## config.mk

```make
export PLATFORM = asap7
export DESIGN_NAME = wb_stage_regfile
export DESIGN_NICKNAME = d
export VERILOG_FILES = /design/src/rtl/riscv_pkg.sv /design/src/rtl/regfile_bypass.sv /design/src/rtl/wb_stage_regfile.sv
export SDC_FILE = /design/constraint.sdc
export NUM_CORES = 2
export LEC_CHECK = 0
export ABC_AREA = 1
export BUFFER_PORTS_ARGS = -buffer_cell BUFx4_ASAP7_75t_R
export CAP_MARGIN = 20
export CORE_ASPECT_RATIO = 0.8
export CORE_MARGIN = 2
export CORE_UTILIZATION = 25
export CORNER = BC
export DETAILED_ROUTE_END_ITERATION = 7
export GPL_TIMING_DRIVEN = 0
export PLACE_DENSITY = 0.5
export SETUP_SLACK_MARGIN = 2.0
export SYNTH_ARGS = -nofsm -noshare
export SYNTH_HDL_FRONTEND = slang
export SYNTH_HIERARCHICAL = 1
export SYNTH_MINIMUM_KEEP_SIZE = 0
export SYNTH_SLANG_ARGS = --single-unit
```

## constraint.sdc

```tcl
# times in ps, capacitances in fF
create_clock -name clk -period 360 [get_ports clk]
set_clock_uncertainty 20 [all_clocks]
set_input_delay 108 -clock clk [delete_from_list [all_inputs] [get_ports clk]]
set_output_delay 108 -clock clk [all_outputs]
set_load 2 [all_outputs]
```

## src/rtl/riscv_pkg.sv

```systemverilog
// Shared RISC-V pipeline definitions for the write-back stage.
//   - write-back source select codes (in_wb_sel)
//   - load funct3 codes
//   - default datapath width
//   - load_extend: RV32 load byte/half alignment and sign/zero extension
package riscv_pkg;

  localparam int XLEN_DEFAULT = 32;

  localparam logic [1:0] WB_SEL_ALU = 2'b00;
  localparam logic [1:0] WB_SEL_MEM = 2'b01;
  localparam logic [1:0] WB_SEL_PC4 = 2'b10;

  localparam logic [2:0] F3_LB  = 3'b000;
  localparam logic [2:0] F3_LH  = 3'b001;
  localparam logic [2:0] F3_LW  = 3'b010;
  localparam logic [2:0] F3_LBU = 3'b100;
  localparam logic [2:0] F3_LHU = 3'b101;

  // Misaligned halves are not trapped: addr_lo[0] is ignored for LH/LHU.
  // Unknown funct3 codes return the full word.
  function automatic logic [31:0] load_extend(input logic [31:0] word,
                                              input logic [2:0]  funct3,
                                              input logic [1:0]  addr_lo);
    logic [7:0]  byte_sel;
    logic [15:0] half_sel;
    logic [31:0] result;
    case (addr_lo)
      2'd0:    byte_sel = word[7:0];
      2'd1:    byte_sel = word[15:8];
      2'd2:    byte_sel = word[23:16];
      default: byte_sel = word[31:24];
    endcase
    half_sel = addr_lo[1] ? word[31:16] : word[15:0];
    case (funct3)
      F3_LB:   result = {{24{byte_sel[7]}}, byte_sel};
      F3_LBU:  result = {24'd0, byte_sel};
      F3_LH:   result = {{16{half_sel[15]}}, half_sel};
      F3_LHU:  result = {16'd0, half_sel};
      default: result = word;
    endcase
    return result;
  endfunction

endpackage

```

## src/rtl/regfile_bypass.sv

```systemverilog
// Architectural register file with write-through bypass.
//   clk, rst          : clock, synchronous active-high reset (clears all entries)
//   we, waddr, wdata  : single write port (x0 is never written)
//   byp_en, byp_addr,
//   byp_data          : value about to be written; forwarded to matching reads
//   raddr1/2, rdata1/2: two combinational read ports; x0 always reads 0
module regfile_bypass
  import riscv_pkg::*;
#(
  parameter int XLEN = XLEN_DEFAULT,
  parameter int NREG = 32,
  localparam int AW = $clog2(NREG)
) (
  input  logic            clk,
  input  logic            rst,
  input  logic            we,
  input  logic [AW-1:0]   waddr,
  input  logic [XLEN-1:0] wdata,
  input  logic            byp_en,
  input  logic [AW-1:0]   byp_addr,
  input  logic [XLEN-1:0] byp_data,
  input  logic [AW-1:0]   raddr1,
  input  logic [AW-1:0]   raddr2,
  output logic [XLEN-1:0] rdata1,
  output logic [XLEN-1:0] rdata2
);

  logic [XLEN-1:0] regs [NREG];

  always_ff @(posedge clk) begin
    if (rst) begin
      for (int i = 0; i < NREG; i++) begin
        regs[i] <= '0;
      end
    end else if (we && (waddr != '0)) begin
      regs[waddr] <= wdata;
    end
  end

  // Forwarding keeps decode from reading a stale value while the producing
  // instruction is still sitting in WB (including while it is stalled there).
  always_comb begin
    rdata1 = '0;
    if (raddr1 != '0) begin
      if (byp_en && (raddr1 == byp_addr)) begin
        rdata1 = byp_data;
      end else begin
        rdata1 = regs[raddr1];
      end
    end
  end

  always_comb begin
    rdata2 = '0;
    if (raddr2 != '0) begin
      if (byp_en && (raddr2 == byp_addr)) begin
        rdata2 = byp_data;
      end else begin
        rdata2 = regs[raddr2];
      end
    end
  end

endmodule

```

## src/rtl/wb_stage_regfile.sv

```systemverilog
// Write-back stage: MEM/WB pipeline register, result select with load
// extension, architectural register file and retired-instruction counter.
//   clk, rst                 : clock, synchronous active-high reset
//   stall, flush             : hold / squash the MEM/WB register (flush wins)
//   in_valid .. in_pc4       : instruction presented by the memory stage
//   rs1_addr/rs2_addr        : decode read addresses
//   rs1_data/rs2_data        : bypassed read data
//   wb_valid, wb_regwrite,
//   wb_rd, wb_data           : registered write-back instruction
//   retired_count            : instructions committed (wraps)
module wb_stage_regfile
  import riscv_pkg::*;
#(
  parameter int XLEN  = XLEN_DEFAULT,
  parameter int NREG  = 32,
  parameter int CNT_W = 32,
  localparam int AW = $clog2(NREG)
) (
  input  logic             clk,
  input  logic             rst,
  input  logic             stall,
  input  logic             flush,
  input  logic             in_valid,
  input  logic             in_regwrite,
  input  logic [1:0]       in_wb_sel,
  input  logic [AW-1:0]    in_rd,
  input  logic [2:0]       in_funct3,
  input  logic [1:0]       in_addr_lo,
  input  logic [XLEN-1:0]  in_alu_data,
  input  logic [XLEN-1:0]  in_mem_data,
  input  logic [XLEN-1:0]  in_pc4,
  input  logic [AW-1:0]    rs1_addr,
  input  logic [AW-1:0]    rs2_addr,
  output logic [XLEN-1:0]  rs1_data,
  output logic [XLEN-1:0]  rs2_data,
  output logic             wb_valid,
  output logic             wb_regwrite,
  output logic [AW-1:0]    wb_rd,
  output logic [XLEN-1:0]  wb_data,
  output logic [CNT_W-1:0] retired_count
);

  logic [XLEN-1:0] load_ext;
  logic [XLEN-1:0] wb_src;
  logic            wb_done;
  logic            commit;
  logic            rf_we;

  // Byte/half extension is only defined for a 32-bit datapath; wider
  // builds pass the raw memory word through.
  if (XLEN == 32) begin : g_load_ext
    assign load_ext = load_extend(in_mem_data, in_funct3, in_addr_lo);
  end else begin : g_load_raw
    assign load_ext = in_mem_data;
  end

  always_comb begin
    wb_src = in_alu_data;
    case (in_wb_sel)
      WB_SEL_MEM: wb_src = load_ext;
      WB_SEL_PC4: wb_src = in_pc4;
      default:    wb_src = in_alu_data;
    endcase
  end

  // wb_done marks that the instruction held in WB has already written and
  // been counted, so a stall does not make it commit on every held edge.
  assign commit = wb_valid & ~wb_done;
  assign rf_we  = commit & wb_regwrite & (wb_rd != '0);

  always_ff @(posedge clk) begin
    if (rst) begin
      wb_valid      <= 1'b0;
      wb_regwrite   <= 1'b0;
      wb_rd         <= '0;
      wb_data       <= '0;
      wb_done       <= 1'b0;
      retired_count <= '0;
    end else begin
      if (flush) begin
        wb_valid    <= 1'b0;
        wb_regwrite <= 1'b0;
      end else if (!stall) begin
        wb_valid    <= in_valid;
        wb_regwrite <= in_regwrite;
        wb_rd       <= in_rd;
        wb_data     <= wb_src;
      end

      if (!flush && !stall) begin
        wb_done <= 1'b0;
      end else if (commit) begin
        wb_done <= 1'b1;
      end

      if (commit) begin
        retired_count <= retired_count + CNT_W'(1);
      end
    end
  end

  regfile_bypass #(
    .XLEN (XLEN),
    .NREG (NREG)
  ) u_regfile (
    .clk      (clk),
    .rst      (rst),
    .we       (rf_we),
    .waddr    (wb_rd),
    .wdata    (wb_data),
    .byp_en   (wb_valid & wb_regwrite),
    .byp_addr (wb_rd),
    .byp_data (wb_data),
    .raddr1   (rs1_addr),
    .raddr2   (rs2_addr),
    .rdata1   (rs1_data),
    .rdata2   (rs2_data)
  );

endmodule

```

Word-level counts from Yosys, hierarchy flattened. Memories as Yosys holds them, arrays and structs flattened. Index checks and enable logic that the tools add are counted.

$add $sub $neg: 1. Bitwise gates (word level): 7. Equality and inequality tests: 9. Multiplexer cells: 16. Reductions and logical operators: 15.

Operators by type and width (number): 32-bit 2-to-1 mux (5); 32-bit one-hot mux with 4 select lines (1); 32-bit one-hot mux with 2 select lines (1); 32-bit by 1-bit adder with 32-bit output, second input constant (1); 32-bit OR reduction (1); 8-bit one-hot mux with 3 select lines (1); 16-bit 2-to-1 mux (1); 5-bit nonzero test (3); 5-bit == test (2); 3-bit == test, second input constant (2); 1-bit 2-to-1 mux (6); 5-bit 2-to-1 mux (1); 1-bit bitwise AND (4); 2-bit by 1-bit == test with 1-bit output, second input constant (2); 2-bit == test, second input constant (2); 1-bit logical AND (4); 2-bit OR reduction (2); 3-bit by 1-bit == test with 1-bit output, second input constant (1); 3-bit zero test (1); 1-bit inverter (3); 1-bit zero test (2); 2-bit zero test (1); 2-bit AND reduction (1).

Memory bits (writable): 1024. Memories kept: 1. Register bits: 72. Output and inout port bits: 135. Word-level logic and storage cells: 55. Input bits: 124.

Memories: u_regfile.regs (words 32, width 32, read ports 2, clocked after memory_dff 0, write ports 32, RTL line regfile_bypass.sv:28) `logic [XLEN-1:0] regs [NREG];`.

Depth between registers and ports, before layout.
Depth in word-level cells: 10. Gate-level depth with buffers: 13.

Modules after synthesis. The synthesis kept the hierarchy.

Modules (own cells, without submodules): regfile_bypass (area an instance 873.677 um^2, sequential area each 289.267 um^2, instances 1, cells each 6850); wb_stage_regfile (area an instance 71.850 um^2, sequential area each 20.995 um^2, instances 1, cells each 604).

Worst setup path before layout. Ideal clock, no wire load.

Path type: in2out. Start point: input port rs1_addr[1]. End point: output port rs1_data[2]. Arrival: 266.2 ps. Stages: 10. Path slack: -34.2 ps. Cell sequence: BUFx2 BUFx2 BUFx3 BUFx2 OAI21x1 NOR2x1 AOI21x1 AOI21x1 AOI21x1 AOI21x1.

Cells in the longest elaborated chain, start to end: 4. Elaborated cells on any way between the ends: 6.

Ends and longest elaborated chain: from (decl) (RTL line wb_stage_regfile.sv:32) `input logic [AW-1:0] rs1_addr,`; branches (longest 3 deep; another with memory 32 x 32 bit); 32-bit 2-to-1 mux * (RTL line regfile_bypass.sv:44) `if (raddr1 != '0) begin`; to (decl) (RTL line wb_stage_regfile.sv:34) `output logic [XLEN-1:0] rs1_data,`.

Every way passes the cells marked *.

Worst setup path in the final report.
Start point: input port rs2_addr[0]. End point: output port rs2_data[12].

Cells in the longest elaborated chain, start to end: 4. Elaborated cells on any way between the ends: 6.

Ends and longest elaborated chain: from (decl) (RTL line wb_stage_regfile.sv:33) `input logic [AW-1:0] rs2_addr,`; branches (longest 3 deep; another with memory 32 x 32 bit); 32-bit 2-to-1 mux * (RTL line regfile_bypass.sv:55) `if (raddr2 != '0) begin`; to (decl) (RTL line wb_stage_regfile.sv:35) `output logic [XLEN-1:0] rs2_data,`.

Marks and branches as above.

==> results.sh <==
export IMPL_pin_count=259
export IMPL_ys_seq_area_frac=0.328
export IMPL_grt_overflow_total=0
export IMPL_num_antenna_cells=0
export IMPL_final_common_cell="DFFHQNx1"
export IMPL_syn_nets=7578
export IMPL_grt_first_pass_wirelength_mm=68.5
export IMPL_vias=93296
export IMPL_status="finished with violations"
export IMPL_synthArstFlopShare=0
export IMPL_hold_viol_final=0
export IMPL_drive_above_1_share=0.239
export IMPL_tightest_slew_ps=147
export IMPL_antenna_left=0
export IMPL_syn_area_um2=946
export IMPL_cp_start_kind="input pin"
export IMPL_vias_per_cell=10.7
export IMPL_grt_pass1_vias=69274
export IMPL_drv_cap=0
export IMPL_syn_to_final_growth_pct=15.3
export IMPL_routedWlPerCell_um=6.51
export IMPL_m2_length_mm=18.3
export IMPL_holdWs_ps=14.4
export IMPL_clock_latency_ps=91
export IMPL_cts_tree="done"
export IMPL_grt_use_total=0.148
export IMPL_utilization=0.290
export IMPL_crit_path_end_kind="output pin"
export IMPL_netlist_top_cells_area="DFFHQNx1 (33%), AOI21x1 (11%), OAI22x1 (9.0%), OAI21x1 (8.5%), AO21x1 (6.9%)"
export IMPL_clockRootBuffer="BUFx16f"
export IMPL_dp_hpwl_mm=42.7
export IMPL_fin_crit_sh=1.34
export IMPL_nets=8154
export IMPL_rows=203
export IMPL_ctsLongestPathBuffers=3
export IMPL_failed_checks="negative setup slack"
export IMPL_setup_viol=158
export IMPL_worst_r2r_cell_count=14
export IMPL_core_mm2=0.00376
export IMPL_min_path_type="flip-flop to flip-flop"
export IMPL_wirelength_mm=56.6
export IMPL_die_h_um=59.0
export IMPL_cts_inserted_buffers=56
export IMPL_clk_pin_slew_ps=17
export IMPL_portBuffers=247
export IMPL_final_cell_mix="DFFHQNx1 (1062), AOI21x1 (853), AO21x1 (740), OAI21x1 (693), INVx1 (608)"
export IMPL_rsz0062_at_grt="yes"
export IMPL_h_tree_depth=2
export IMPL_yosysWarnings=33
export IMPL_die_x_um=72.8
export IMPL_worstPathArrival_ps=354
export IMPL_ys_types=41
export IMPL_synth_top_flop_cell="DFFHQNx1"
export IMPL_dr_wl_m4_mm=12.6
export IMPL_dr_wl_m3_mm=22.6
export IMPL_drc=0
export IMPL_routabilityCongestion=0.733
export IMPL_synth_top_area_frac=0.328
export IMPL_yosysTopAreaCell="DFFHQNx1"
export IMPL_min_path_cells=1
export IMPL_grt_max_degree=28
export IMPL_relSlewSlack=0.539
export IMPL_cts_sinks=1064
export IMPL_postSynthCellCount=7454
export IMPL_power_density_mw_per_mm2=10500
export IMPL_crit_type="input pin to output pin"
export IMPL_ys_ff_latch=1064
export IMPL_leakage_nw=654
export IMPL_drt_iter0_drc=1945
export IMPL_ir_worst_vdd_uv=7160
export IMPL_drv_slew=0
export IMPL_avgSynthCellArea_um2=0.127
export IMPL_die_area_mm2=0.00429
export IMPL_worstPathMaxFanout=8
export IMPL_max_freq_mhz=2080
export IMPL_final_setup_worst_slack_ps=-122
export IMPL_period_minus_slack_ps=482
export IMPL_firstDrtPassIters=5
export IMPL_start_util=0.251
export IMPL_cp_required_ps=232
[kinds of logic after synthesis]
group	share of synthesized area
buffers and inverters	0.0942
XOR/XNOR	0.00170
AND/OR/NAND/NOR	0.132
AO/OA/AOI/OAI	0.444
flip-flops	0.328
[critical path: stages]
cell	delay (ps)
BUFx12f	11
BUFx12f	18
INVx11	8
BUFx12f	14
BUFx3	23
BUFx12f	14
AOI21x1	10
NAND2x1	10
AOI21x1	13
OAI21x1	15
AOI21x1	21
NOR2x1	16
AOI21x1	21
BUFx4f	19
[flip-flops by register name (all words and copies together) (netlist names)]
register and flops:
retired_count 32, u_regfile/regs 992, wb_data 32, wb_done 1, wb_rd 5, wb_regwrite 1
wb_valid 1
[worst paths after layout]
kind,to,startpoint,slack (ps)
min,u_regfile/regs[29][23]$_SDFFCE_PN0P_,u_regfile/regs[29][23]$_SDFFCE_PN0P_,14
min reg2reg,u_regfile/regs[29][23]$_SDFFCE_PN0P_,u_regfile/regs[29][23]$_SDFFCE_PN0P_,14
max,rs2_data[12],rs2_addr[0],-122
max reg2reg,u_regfile/regs[17][18]$_SDFFCE_PN0P_,wb_valid$_SDFFE_PP0N_,-7
[routing by layer]
| metal | vias to the layer above | global-route usage | part of all wire |
|---|---|---|---|
| M1 | 27323 | - | - |
| M2 | 51967 | 0.313 | 0.32 |
| M3 | 11828 | 0.255 | 0.40 |
| M4 | 1823 | 0.132 | 0.22 |
| M5 | 333 | 0.0310 | 0.041 |
| M6 | 22 | 0.00397 | 0.012 |
| M7 | - | 0 | 0.00060 |
[per-stage QoR]
step                      power, mW  setup WS (ps)  setup TNS (ps)  cell area, um^2  cells
after global routing           11.5           -116           -6294             1090   8684
after global placement         6.90           -149          -16175             1000   8312
final                          11.4           -122           -6635             1090   8684
after floorplan                6.13          -5.47            -168              960   7454
after CTS                      11.2           -105           -6208             1060   8532
after detailed placement       6.90           -148          -16421             1000   8312
[layout make-up]
class | count | area [um^2]
Fill cell | 16556 | 2670
Multi-Input combinational cell | 4973 | 549
Sequential cell | 1064 | 310
Buffer | 757 | 90.6
Timing Repair Buffer | 527 | 60.2
Clock buffer | 87 | 29.9
Inverter | 650 | 29.6
Tap cell | 611 | 17.8
Clock inverter | 14 | 2.41
Timing Repair inverter | 1 | 0.0875
[timing repair]
item	in CTS	in global routing
hold buffers	0	0
gates resized for setup	465	298
setup endpoints to repair	863	264
pin swaps	146	251
gates cloned	31	16
setup buffers	91	148
[cells in the mapped netlist (9+ instances only)]
library cell and n:
BUFx5 16, AND2x2 102, OAI21x1 693, BUFx4 19, NAND2x2 28, INVx2 10, AOI21x1 853, BUFx4f 13
OR2x2 10, AOI211x1 36, NOR3x1 29, AND3x1 135, AO21x1 741, AO22x1 110, OAI22x1 581, BUFx2 616
NAND3x1 29, XNOR2x2 9, AOI221x1 31, OA21x2 290, AO221x1 21, BUFx3 85, NOR2x1 458, INVx1 637
DFFHQNx1 1064, NAND2x1 530, AO32x1 256, BUFx6f 17
[where the power goes]
group	internal (mW)	leakage (nW)	total, mW	switching [mW]
Sequential	4.46	176	4.47	0.00827
Clock	2.51	31.9	4.33	1.82
Combinational	0.894	447	2.63	1.74
No activity file was read; power rests on OpenSTA's default activity.
